$ cat src/rtl/addsub_digit_serial.sv
`default_nettype none
// ============================================================================
// Module   : addsub_digit_serial
// Purpose  : Digit-serial adder/subtractor. It adds or subtracts one
//            DIGIT-bit slice per cycle, least-significant slice first, with
//            valid/ready handshakes on both the operand and result sides.
//            The result takes WIDTH/DIGIT cycles after the operands are
//            accepted.
// Ports    : clk, rst_n (async, active-low)
//            in_valid/in_ready  - operand handshake (a, b, m)
//            m                  - 0: a+b, 1: a-b (b inverted, carry-in 1)
//            out_valid/out_ready- result handshake (s, c_out, v, z)
//            c_out              - carry out of MSB (subtract: 1 = no borrow)
//            v                  - signed overflow, z - result is zero
// Options  : `define ADDSUB_SAT_EN to saturate s on signed overflow
// Revision : 1.0 - initial release
// ============================================================================
module addsub_digit_serial #(
  parameter int WIDTH = 16,
  parameter int DIGIT = 4
) (
  input  logic             clk,
  input  logic             rst_n,
  input  logic             in_valid,
  output logic             in_ready,
  input  logic [WIDTH-1:0] a,
  input  logic [WIDTH-1:0] b,
  input  logic             m,
  output logic             out_valid,
  input  logic             out_ready,
  output logic [WIDTH-1:0] s,
  output logic             c_out,
  output logic             v,
  output logic             z
);

  localparam int            NDIG     = WIDTH / DIGIT;
  localparam int            CW       = (NDIG > 1) ? $clog2(NDIG) : 1;
  localparam logic [CW-1:0] LAST_DIG = CW'(NDIG - 1);

  typedef enum logic [1:0] {
    IDLE = 2'd0,
    RUN  = 2'd1,
    DONE = 2'd2
  } state_t;

  state_t           state_q, state_d;
  logic [WIDTH-1:0] a_q, a_d, b_q, b_d;
  logic [WIDTH-1:0] res_q, res_d;
  logic [WIDTH-1:0] s_q, s_d;
  logic             m_q, m_d, carry_q, carry_d;
  logic             c_out_q, c_out_d, v_q, v_d, z_q, z_d;
  logic [CW-1:0]    cnt_q, cnt_d;

  logic [DIGIT-1:0] w_a_sl, w_b_sl;
  logic [DIGIT:0]   w_sum;
  logic [WIDTH-1:0] w_res_full, w_s_final;
  logic             w_cin_msb, w_v;

  // Slice datapath: one DIGIT-bit ripple add per cycle.
  always_comb begin
    w_a_sl     = a_q[cnt_q*DIGIT +: DIGIT];
    w_b_sl     = b_q[cnt_q*DIGIT +: DIGIT] ^ {DIGIT{m_q}};
    w_sum      = {1'b0, w_a_sl} + {1'b0, w_b_sl} + {{DIGIT{1'b0}}, carry_q};
    w_res_full = res_q;
    w_res_full[cnt_q*DIGIT +: DIGIT] = w_sum[DIGIT-1:0];
    // Carry into the MSB is recovered from the MSB sum bit and its operand
    // bits, so this works for any DIGIT (including DIGIT = 1).
    w_cin_msb  = w_res_full[WIDTH-1] ^ a_q[WIDTH-1] ^ b_q[WIDTH-1] ^ m_q;
    w_v        = w_cin_msb ^ w_sum[DIGIT];
`ifdef ADDSUB_SAT_EN
    // The overflowed result's true sign always matches operand A's sign.
    if (w_v) begin
      w_s_final = a_q[WIDTH-1] ? {1'b1, {(WIDTH-1){1'b0}}}
                               : {1'b0, {(WIDTH-1){1'b1}}};
    end else begin
      w_s_final = w_res_full;
    end
`else
    w_s_final = w_res_full;
`endif
  end

  always_comb begin
    state_d = state_q;
    a_d     = a_q;
    b_d     = b_q;
    m_d     = m_q;
    carry_d = carry_q;
    cnt_d   = cnt_q;
    res_d   = res_q;
    s_d     = s_q;
    c_out_d = c_out_q;
    v_d     = v_q;
    z_d     = z_q;
    unique case (state_q)
      IDLE: begin
        if (in_valid) begin
          a_d     = a;
          b_d     = b;
          m_d     = m;
          carry_d = m;
          cnt_d   = '0;
          state_d = RUN;
        end
      end
      RUN: begin
        res_d   = w_res_full;
        carry_d = w_sum[DIGIT];
        cnt_d   = cnt_q + 1'b1;
        if (cnt_q == LAST_DIG) begin
          cnt_d   = '0;
          s_d     = w_s_final;
          c_out_d = w_sum[DIGIT];
          v_d     = w_v;
          z_d     = (w_s_final == '0);
          state_d = DONE;
        end
      end
      DONE: begin
        if (out_ready) begin
          state_d = IDLE;
        end
      end
      default: state_d = IDLE;
    endcase
  end

  always_ff @(posedge clk or negedge rst_n) begin
    if (!rst_n) begin
      state_q <= IDLE;
      a_q     <= '0;
      b_q     <= '0;
      m_q     <= 1'b0;
      carry_q <= 1'b0;
      cnt_q   <= '0;
      res_q   <= '0;
      s_q     <= '0;
      c_out_q <= 1'b0;
      v_q     <= 1'b0;
      z_q     <= 1'b0;
    end else begin
      state_q <= state_d;
      a_q     <= a_d;
      b_q     <= b_d;
      m_q     <= m_d;
      carry_q <= carry_d;
      cnt_q   <= cnt_d;
      res_q   <= res_d;
      s_q     <= s_d;
      c_out_q <= c_out_d;
      v_q     <= v_d;
      z_q     <= z_d;
    end
  end

  // in_ready is held low while reset is asserted so every output reads 0.
  assign in_ready  = (state_q == IDLE) & rst_n;
  assign out_valid = (state_q == DONE);
  assign s         = s_q;
  assign c_out     = c_out_q;
  assign v         = v_q;
  assign z         = z_q;

endmodule
`default_nettype wire

$ cat config.mk
export PLATFORM = asap7
export DESIGN_NAME = addsub_digit_serial
export DESIGN_NICKNAME = d
export VERILOG_FILES = /design/src/rtl/addsub_digit_serial.sv
export SDC_FILE = /design/constraint.sdc
export NUM_CORES = 1
export LEC_CHECK = 0
export ABC_CLOCK_PERIOD_IN_PS = 1125
export BUFFER_PORTS_ARGS = -buffer_cell BUFx4_ASAP7_75t_R
export CAP_MARGIN = 20
export CORE_AREA = 1.5 1.5 11.9 12.1
export CORNER = TC
export CTS_CLUSTER_DIAMETER = 50
export DETAILED_ROUTE_END_ITERATION = 10
export DIE_AREA = 0 0 13.4 13.6
export GPL_TIMING_DRIVEN = 0
export PLACE_DENSITY = 0.82
export RECOVER_POWER = 50
export SYNTH_ARGS = -nofsm -noshare
export SYNTH_HDL_FRONTEND = slang
export SYNTH_SLANG_ARGS = --single-unit
$ cat constraint.sdc
# times in ps, capacitances in fF
create_clock -name clk -period 1125 [get_ports clk]
set_input_delay 281.25 -clock clk [delete_from_list [all_inputs] [get_ports clk]]
set_output_delay 281.25 -clock clk [all_outputs]
set_load 3 [all_outputs]
==> results of run 1 <==
## registers in the layout, summed over array words and instances (netlist names)
register	count
res_q	15
state_q	2
a_q	16
cnt_q	2
carry_q	1
v	1
s	16
z	1
b_q	16
m_q	1
c_out	1
## synthesized netlist by cell type (all sizes together) (3+ instances only)
| library cell | n |
|---|---|
| INV | 43 |
| NAND2 | 25 |
| AND5 | 3 |
| OR2 | 8 |
| OA211 | 12 |
| AO21 | 57 |
| DFFASRHQN | 72 |
| AND4 | 6 |
| NOR2 | 45 |
| OA21 | 19 |
| OAI21 | 8 |
| AND2 | 25 |
| BUF | 25 |
| AOI21 | 10 |
| OR3 | 6 |
| FA | 3 |
| XNOR2 | 9 |
| AND3 | 9 |
## stage by stage
step	instance area (um^2)	hold slack (ps)	instances
floorplan	60.7	56.0	474
global placement	68.7	58.2	607
detailed placement	68.7	59.0	607
CTS	70.4	56.8	623
global route	70.2	57.7	623
finish	70.2	56.8	623
## final timing paths
kind,end,cells past startpoint,from,slack [ps]
max in group asynchronous,carry_q,1,rst_n,787
worst max-delay path,in_ready,3,rst_n,338
worst min register to register,s[2],1,s[2],57
worst min-delay path,s[2],1,s[2],57
worst max register to register,z,17,cnt_q[1],380
min in group asynchronous,res_q[12],1,rst_n,281
## routing by layer
| layer | global-route usage (%) | up-vias |
|---|---|---|
| M1 | - | 1531 |
| M4 | 2.26 | 44 |
| M6 | 0 | 0 |
| M5 | 2.93 | 0 |
| M3 | 16.0 | 227 |
| M7 | 0 | - |
| M2 | 16.5 | 2152 |
## kinds of logic after synthesis
| logic type | synth area share, % |
|---|---|
| fa+ha+maj | 1.29 |
| simple gates | 20.2 |
| other cells | 0.0760 |
| buf+inv | 6.92 |
| compound gates | 21.0 |
| flops | 47.4 |
| xor+xnor | 3.07 |
## cell usage in the layout, fill, tap and decap left out, drive strengths merged, types with 3 or more instances in the layout
master	count
AND2	25
AND3	9
AND4	6
AND5	3
AO21	57
AOI21	10
BUF	95
DFFASRHQN	72
FA	3
INV	46
NAND2	25
NOR2	45
OA21	19
OA211	12
OAI21	8
OR2	8
OR3	6
TIEHI	72
XNOR2	9
## area by class of cell
class | instances | area share, %
tie cells | 72 | 4.49
plain buffers | 25 | 2.74
flip-flops and latches | 72 | 38.9
clock buffers | 13 | 2.06
clock inverters | 3 | 0.332
multi-input cells | 262 | 37.4
repair buffers | 57 | 8.25
well taps | 76 | 3.16
inverters | 43 | 2.70
## worst max-delay path, cell delays in order
cell and delay, ps:
BUFx2 129, AND3x1 47, BUFx4 28
==> summary.md, run 1 <==
| Metric | Value |
|---|---|
| Post-synthesis cell count | `403` |
| Initial cell density of the core | `54.1%` |
| Number of placed I/O pins | `58` |
| Clock transition at the registers of the reported paths | `34 ps` |
| FF+latch area | `27.3 um^2` |
| Vias | `3954` |
| Critical path launch point type | `primary input` |
| Count of final hold-check violations | `0` |
| Maximum number of pins on one net before global-route repair | `74` |
| Proportion of layout cells with a drive suffix above 1 | `32.7%` |
| GRT Total Usage | `7.72%` |
| PnR worst setup slack | `338 ps` |
| Detail Route M4 WL | `109 um` |
| Number of nets in the final layout | `582` |
| Count of routing violations after the opening detailed-route iteration | `109` |
| Mean instance size in the synthesized netlist | `0.143 um^2` |
| Cell types occupying the most area after synthesis | `DFFASRHQNx1 (47%), AO21x1 (8.5%), NOR2x1 (6.8%)` |
| Total of warnings raised by yosys | `1` |
| Top layer reached by signal wires | `M5` |
| Clock skew | `6.96 ps` |
| Leading register cell type out of synthesis | `DFFASRHQNx1` |
| Resized Gates After CTS | `0` |
| Detailed-route wire length per cell | `1.76 um` |
| Total clock sinks | `72` |
| Fillers | `600` |
| Final core utilization | `66.0%` |
| Buffers inserted during post-CTS setup optimization | `0` |
| DP Wirelength | `834 um` |
| Final-report max-slew violation count | `0` |
| Actual slew at the worst max-slew pin | `313 ps` |
| Mapped Area | `57.5 um^2` |
| Synth Register Bits | `72` |
| Area Overhead vs Synth | `21.9%` |
| Core area | `106 um^2` |
| Total of hold buffers inserted after clock tree synthesis | `0` |
| Via-per-instance ratio | `6.35` |
| Tightest Hold Check Type | `reg -> reg` |
| Fraction of the yosys area taken by sequential cells | `47.4%` |
| Insertion delay to the later sink of the worst-skew pair | `66 ps` |
| Capturing element type of the critical path | `primary output` |
| WL final | `1.10 mm` |
| Floorplan die area | `182 um^2` |
| Period Utilization, post-route | `69.9%` |
| First-pass GRT wire length | `1.81 mm` |
| Final antenna diode count | `0` |
| CTS tree | `built` |
| Setup repair after global routing missed its margin | `no` |
| WL M2 | `382 um` |
| Startpoint-to-endpoint class of the critical path | `in -> out` |
| Max-cap violations | `0` |
| Area of the multi-input gates | `26.2 um^2` |
| Die boundary width | `13.4 um` |
| Post-synth top area cell | `DFFASRHQNx1` |
| Overflow left after global routing | `0` |
| Period minus WS final | `787 ps` |
| Number of buffers inserted during clock tree synthesis | `9` |
| Relative max-transition margin | `2.15%` |
| RePlAce Congestion | `0.560` |
| Post-synthesis async set-or-reset flop share | `100%` |
| Required time at the worst-slack endpoint | `844 ps` |
| Total number of H-tree levels | `3` |
| Share of Yosys cell area claimed by the top area cell type | `47.4%` |
| Pre-CTS setup slack | `402 ps` |
| M3 wirelength from detailed routing | `561 um` |
| Worst-path fanout max | `73` |
| Root cell of the clock tree | `BUFx2` |
| Count of TritonRoute iterations in the first routing pass | `3` |
| Number of global-route vias before repair | `3725` |
| Row cnt | `38` |
| Final Setup Violations | `0` |
| Die outline height | `13.6 um` |
| Critical path data arrival time | `505 ps` |
| Total Negative Setup Slacks | `0 ps` |
| Run status | `completed` |
| Synth cell types | `35` |
| Number of buffers inserted by port buffering | `57` |
| Largest buffer count on any clock path | `2` |
| Number of remaining DRC errors | `0` |
| Highest clock rate | `1.27 GHz` |
| ANT nets after route | `0` |
Power of run 1 is left out: the tool's default activity adds up to more than one toggle a clock period on the data nets, which glitch-free logic cannot reach.
==> run 2: changes to the inputs <==
==> config.mk (replaced) <==
export PLATFORM = asap7
export DESIGN_NAME = addsub_digit_serial
export DESIGN_NICKNAME = d
export VERILOG_FILES = /design/src/rtl/addsub_digit_serial.sv
export SDC_FILE = /design/constraint.sdc
export NUM_CORES = 1
export LEC_CHECK = 0
export ABC_CLOCK_PERIOD_IN_PS = 650
export BUFFER_PORTS_ARGS = -buffer_cell BUFx4_ASAP7_75t_R
export CAP_MARGIN = 20
export CORE_AREA = 1.5 1.5 12.1 12.3
export CORNER = TC
export CTS_CLUSTER_DIAMETER = 50
export DETAILED_ROUTE_END_ITERATION = 10
export DIE_AREA = 0 0 13.6 13.8
export GPL_TIMING_DRIVEN = 0
export PLACE_DENSITY = 0.83
export RECOVER_POWER = 50
export SYNTH_ARGS = -nofsm -noshare
export SYNTH_HDL_FRONTEND = slang
export SYNTH_SLANG_ARGS = --single-unit
==> constraint.sdc (replaced) <==
# times in ps, capacitances in fF
create_clock -name clk -period 650 [get_ports clk]
set_input_delay 162.5 -clock clk [delete_from_list [all_inputs] [get_ports clk]]
set_output_delay 162.5 -clock clk [all_outputs]
set_load 3 [all_outputs]
==> summary.md, run 2 (synthesis results as in run 1) <==
| Metric | Value |
|---|---|
| Final core utilization | `63.2% (-2.8 points)` |
| Relative max-transition margin | `-0.0103% (-2.2 points)` |
| Period minus WS final | `633 ps` |
| Largest buffer count on any clock path | `2 (unchanged)` |
| Critical path data arrival time | `689 ps (+184 ps)` |
| Root cell of the clock tree | `BUFx2` |
| Final antenna diode count | `0 (unchanged)` |
| Number of buffers inserted during clock tree synthesis | `9 (unchanged)` |
| Floorplan die area | `188 um^2 (+3.0%)` |
| WL final | `1.11 mm (+1.4%)` |
| Overflow left after global routing | `0 (unchanged)` |
| Period Utilization, post-route | `97.4%` |
| RePlAce Congestion | `0.590 (+5.4%)` |
| Startpoint-to-endpoint class of the critical path | `reg -> reg` |
| ANT nets after route | `0 (unchanged)` |
| Count of TritonRoute iterations in the first routing pass | `3 (unchanged)` |
| Fin area | `70.4 um^2 (+0.35%)` |
| Maximum number of pins on one net before global-route repair | `74 (unchanged)` |
| Tightest Hold Check Type | `reg -> reg` |
| Required time at the worst-slack endpoint | `706 ps (-138 ps)` |
| Initial cell density of the core | `51.6% (-2.5 points)` |
| Die boundary width | `13.6 um (+1.5%)` |
| Detailed-route wire length per cell | `1.77 um (+0.72%)` |
| Clock transition at the registers of the reported paths | `40 ps (+5 ps)` |
| Count of final hold-check violations | `0 (unchanged)` |
| Total Negative Setup Slacks | `0 ps (unchanged)` |
| Setup repair after global routing missed its margin | `no` |
| Number of remaining DRC errors | `0 (unchanged)` |
| Non-filler instance count after layout | `627 (+0.64%)` |
| Final-report max-slew violation count | `2 (+2)` |
| Core area | `111 um^2 (+4.8%)` |
| Total clock sinks | `72 (unchanged)` |
| Fillers | `596 (-0.67%)` |
| Worst-path fanout max | `19 (-74%)` |
| Area Overhead vs Synth | `22.4%` |
| Clock skew | `7.35 ps (+0.390 ps)` |
| Number of placed I/O pins | `58 (unchanged)` |
| Number of cells after detailed placement | `609 (+0.33%)` |
| Critical path launch point type | `register` |
| Count of routing violations after the opening detailed-route iteration | `131 (+20%)` |
| Die outline height | `13.8 um (+1.5%)` |
| Highest clock rate | `1.58 GHz` |
| Total of hold buffers inserted after clock tree synthesis | `0 (unchanged)` |
| Run status | `finished with violations` |
| Placed standard-cell area | `68.7 um^2 (about the same)` |
| Number of global-route vias before repair | `3791 (+1.8%)` |
| Vias | `4046 (+2.3%)` |
| Area of the multi-input gates | `26.2 um^2 (unchanged)` |
| Max-cap violations | `0 (unchanged)` |
| Capturing element type of the critical path | `register` |
| GRT Total Usage | `7.45% (-0.28 points)` |
| Worst path max stage delay | `129 ps (about the same)` |
| Actual slew at the worst max-slew pin | `320 ps (+6.91 ps)` |
| Row cnt | `39 (+2.6%)` |
| Insertion delay to the later sink of the worst-skew pair | `66 ps (about the same)` |
| Final Setup Violations | `0 (unchanged)` |
| Most frequent cells in the layout | `DFFASRHQNx1 (72), TIEHIx1 (72), AO21x1 (56), BUFx4 (56), NOR2x1 (45)` |
| Proportion of layout cells with a drive suffix above 1 | `33.0% (+0.25 points)` |
| Resized Gates After CTS | `0 (unchanged)` |
| FF+latch area | `27.3 um^2 (unchanged)` |
| Number of nets in the final layout | `584 (+0.34%)` |
| CTS tree | `built` |
| Via-per-instance ratio | `6.45 (+1.7%)` |
| Cell Chain, Critical Path | `BUFx6f, BUFx2, NAND2x1, OA211x2, AO21x1, XNOR2x2, FAx1, INVx1, FAx1, AND2x2, AO21x1, AO22x1, AO32x1, AND5x1, AO31x2` |
| Violated checks | `slew limit` |
| Slowest stage cell on the critical path | `FAx1` |
| First-pass GRT wire length | `1.82 mm (+0.61%)` |
| Total number of H-tree levels | `3 (unchanged)` |
| DP Wirelength | `848 um (+1.7%)` |
| Number of buffers inserted by port buffering | `57 (unchanged)` |
## run 2: cell count changes in the layout (fill, tap and decap cells not counted), sizes merged
cell  delta
BUF      +1
INV      +1
## run 2: final cells by class
| class | count | share of cell area (%) |
|---|---|---|
| buffer | 24 | 2.86 |
| tap | 78 | 3.23 |
| inverter | 43 | 2.69 |
| clock buffer | 12 | 1.72 |
| clock inverter | 4 | 0.435 |
| sequential | 72 | 38.8 |
| tie | 72 | 4.47 |
| multi-input combinational | 262 | 37.2 |
| timing repair buffer | 60 | 8.59 |
## run 2: routing by layer
layer,vias to the layer above,track usage [%],wire [um]
M1,1535,-,-
M2,2214,15.9,388
M3,253,15.2,566
M4,44,2.50,116
M5,0,2.91,40
M6,0,0,0
M7,-,0,0
## run 2: timing repair
action | CTS | global route
pin swaps | 1 | 0
setup endpoints to repair | 2 | 2
hold endpoints to repair | 0 | 0
setup buffers | 2 | 1
## run 2: path summary, 6_finish.rpt
kind	from	endpoint	slack, ps	depth (start not counted)
setup / recovery	cnt_q[1]	z	17	15
hold / removal	s[12]	s[12]	56	1
setup reg to reg	cnt_q[1]	z	17	15
hold reg to reg	s[12]	s[12]	56	1
max in group asynchronous	rst_n	a_q[2]	423	1
min in group asynchronous	rst_n	s[1]	158	1
## run 2: critical path, delay by kind of cell, from the launching register on
kind | cells | cell delay [ps]
flops | 1 | 82
buf+inv | 3 | 99
fa+ha+maj | 2 | 159
compound gates | 6 | 130
xor+xnor | 1 | 37
simple gates | 3 | 108
## run 2: stage by stage
stage,worst slack (ps),hold slack (ps)
after global routing,3.75,58.1
after floorplan,6.22,56.0
after global placement,-55.7,58.5
after CTS,5.16,56.2
final,17.0,55.8
after detailed placement,-66.5,58.5
Power of run 2 is left out for the same reason.
==> run 3: changes to the inputs <==
--- a/config.mk
+++ b/config.mk
@@ -8,11 +8,11 @@
 export ABC_CLOCK_PERIOD_IN_PS = 650
 export BUFFER_PORTS_ARGS = -buffer_cell BUFx4_ASAP7_75t_R
 export CAP_MARGIN = 20
-export CORE_AREA = 1.5 1.5 12.1 12.3
+export CORE_AREA = 0.8 0.8 11.4 11.6
 export CORNER = TC
 export CTS_CLUSTER_DIAMETER = 50
 export DETAILED_ROUTE_END_ITERATION = 10
-export DIE_AREA = 0 0 13.6 13.8
+export DIE_AREA = 0 0 12.2 12.4
 export GPL_TIMING_DRIVEN = 0
 export PLACE_DENSITY = 0.83
 export RECOVER_POWER = 50
==> summary.md, run 3 (synthesis results as in run 1) <==
| Metric | Value |
|---|---|
| Critical path data arrival time | `688 ps (about the same)` |
| Final antenna diode count | `0 (unchanged)` |
| Area Overhead vs Synth | `22.2%` |
| Total of hold buffers inserted after clock tree synthesis | `0 (unchanged)` |
| Number of remaining DRC errors | `0 (unchanged)` |
| Vias | `3967 (-2.0%)` |
| Number of buffers inserted during clock tree synthesis | `9 (unchanged)` |
| Proportion of layout cells with a drive suffix above 1 | `33.0% (unchanged)` |
| WL final | `1.06 mm (-4.8%)` |
| Tightest Hold Check Type | `reg -> reg` |
| Highest clock rate | `1.58 GHz (-0.25%)` |
| Period Utilization, post-route | `97.6% (+0.25 points)` |
| DP Wirelength | `799 um (-5.7%)` |
| Reg-to-reg critical path startpoint | `cnt_q[1]` |
| ANT nets after route | `0 (unchanged)` |
| Floorplan die area | `151 um^2 (-19%)` |
| Row cnt | `39 (unchanged)` |
| Count of final hold-check violations | `0 (unchanged)` |
| Clock transition at the registers of the reported paths | `36 ps (-4 ps)` |
| Detailed-route wire length per cell | `1.69 um (-4.8%)` |
| Run status | `completed` |
| Root cell of the clock tree | `BUFx2` |
| Actual slew at the worst max-slew pin | `318 ps (-1.56 ps)` |
| Core area | `111 um^2 (unchanged)` |
| Count of routing violations after the opening detailed-route iteration | `78 (-40%)` |
| Max-cap violations | `0 (unchanged)` |
| Total Negative Setup Slacks | `0 ps (unchanged)` |
| Clock skew | `6.57 ps (-0.780 ps)` |
| Worst-path fanout max | `10 (-9)` |
| PnR worst setup slack | `15.4 ps (-1.60 ps)` |
| Relative max-transition margin | `0.477% (+0.49 points)` |
| Die boundary width | `12.2 um (-10%)` |
| Total clock sinks | `72 (unchanged)` |
| Final Setup Violations | `0 (unchanged)` |
| Pre-CTS setup slack | `-71.2 ps (-4.71 ps)` |
| Required time at the worst-slack endpoint | `703 ps (-3 ps)` |
| Number of buffers inserted by port buffering | `57 (unchanged)` |
| Overflow left after global routing | `0 (unchanged)` |
| Die outline height | `12.4 um (-10%)` |
| Setup repair after global routing missed its margin | `no` |
| Critical path launch point type | `register` |
| Final-report max-slew violation count | `0 (-2)` |
| Total number of H-tree levels | `3 (unchanged)` |
| Via-per-instance ratio | `6.33 (-2.0%)` |
| Number of global-route vias before repair | `3786 (-0.13%)` |
| Insertion delay to the later sink of the worst-skew pair | `65 ps (about the same)` |
| Most frequent cells in the layout | `DFFASRHQNx1 (72), TIEHIx1 (72), AO21x1 (56), BUFx4 (56), NOR2x1 (45)` |
| Count of TritonRoute iterations in the first routing pass | `3 (unchanged)` |
| Largest buffer count on any clock path | `2 (unchanged)` |
| Launching instance or port of the critical path | `cnt_q[1]` |
| Startpoint-to-endpoint class of the critical path | `reg -> reg` |
| Maximum number of pins on one net before global-route repair | `74 (unchanged)` |
| Number of nets in the final layout | `585 (+0.17%)` |
| Final core utilization | `63.1% (-0.079 points)` |
| Worst Hold Slack | `56.4 ps (+0.571 ps)` |
| Number of placed I/O pins | `58 (unchanged)` |
| FF+latch area | `27.3 um^2 (unchanged)` |
| Period minus WS final | `635 ps (+1.60 ps)` |
| Worst hold path startpoint | `s[2]` |
| First-pass GRT wire length | `1.75 mm (-4.0%)` |
| Area of the multi-input gates | `26.2 um^2 (unchanged)` |
| Resized Gates After CTS | `0 (unchanged)` |
| GRT Total Usage | `9.00% (+1.6 points)` |
| Initial cell density of the core | `51.6% (unchanged)` |
| CTS tree | `built` |
| Fillers | `589 (-1.2%)` |
| RePlAce Congestion | `0.607 (+2.9%)` |
| Capturing element type of the critical path | `register` |
-- run 3: cell count changes in the layout (fill, tap and decap cells not counted) --
cell	change
BUFx2	+3
BUFx8	-2
BUFx10	+1
INVx3	-1
INVx4	-1
-- run 3: layer usage --
layer	track usage, %	vias up	routed length, um
M1	-	1536	-
M2	19.8	2139	373
M3	19.1	252	541
M4	1.95	40	106
M5	3.20	0	38
M6	0	0	0
M7	0	-	0
-- run 3: final timing paths --
kind	to	slack, ps	depth (start not counted)
max	z	15	15
min	s[2]	56	1
max reg2reg	z	15	15
min reg2reg	s[2]	56	1
max in group asynchronous	a_q[9]	425	1
min in group asynchronous	s[9]	161	1
-- run 3: stage by stage --
stage / cell area [um^2] / cells
final: 70.3 / 627
after global routing: 70.3 / 627
after CTS: 70.3 / 626
after detailed placement: 68.7 / 609
after global placement: 68.7 / 609
after floorplan: 60.7 / 474
-- run 3: cell type report --
type                    count  share of cell area (%)
flip-flops and latches     72                    38.8
repair buffers             60                    8.60
well taps                  78                    3.23
tie cells                  72                    4.48
plain buffers              25                    2.96
inverters                  43                    2.69
clock buffers              13                    1.72
clock inverters             2                   0.207
multi-input cells         262                    37.3
-- run 3: critical path, cell delays in order, from the launching register on --
cell and delay [ps]:
DFFASRHQNx1 73, BUFx6f 30, BUFx2 34, BUFx2 41
OA211x2 37, AO21x1 24, XNOR2x2 29, FAx1 32
INVx1 21, FAx1 128, AND2x2 44, AO21x1 16
AO22x1 21, AO32x1 26, AND5x1 41, AO31x2 22
-- run 3: repair_timing --
action / 4_1_cts / 5_1_grt
setup buffers: 2 / 1
endpoints found under the setup margin: 2 / 2
pin swaps: 1 / 1
Power of run 3 is left out for the same reason.
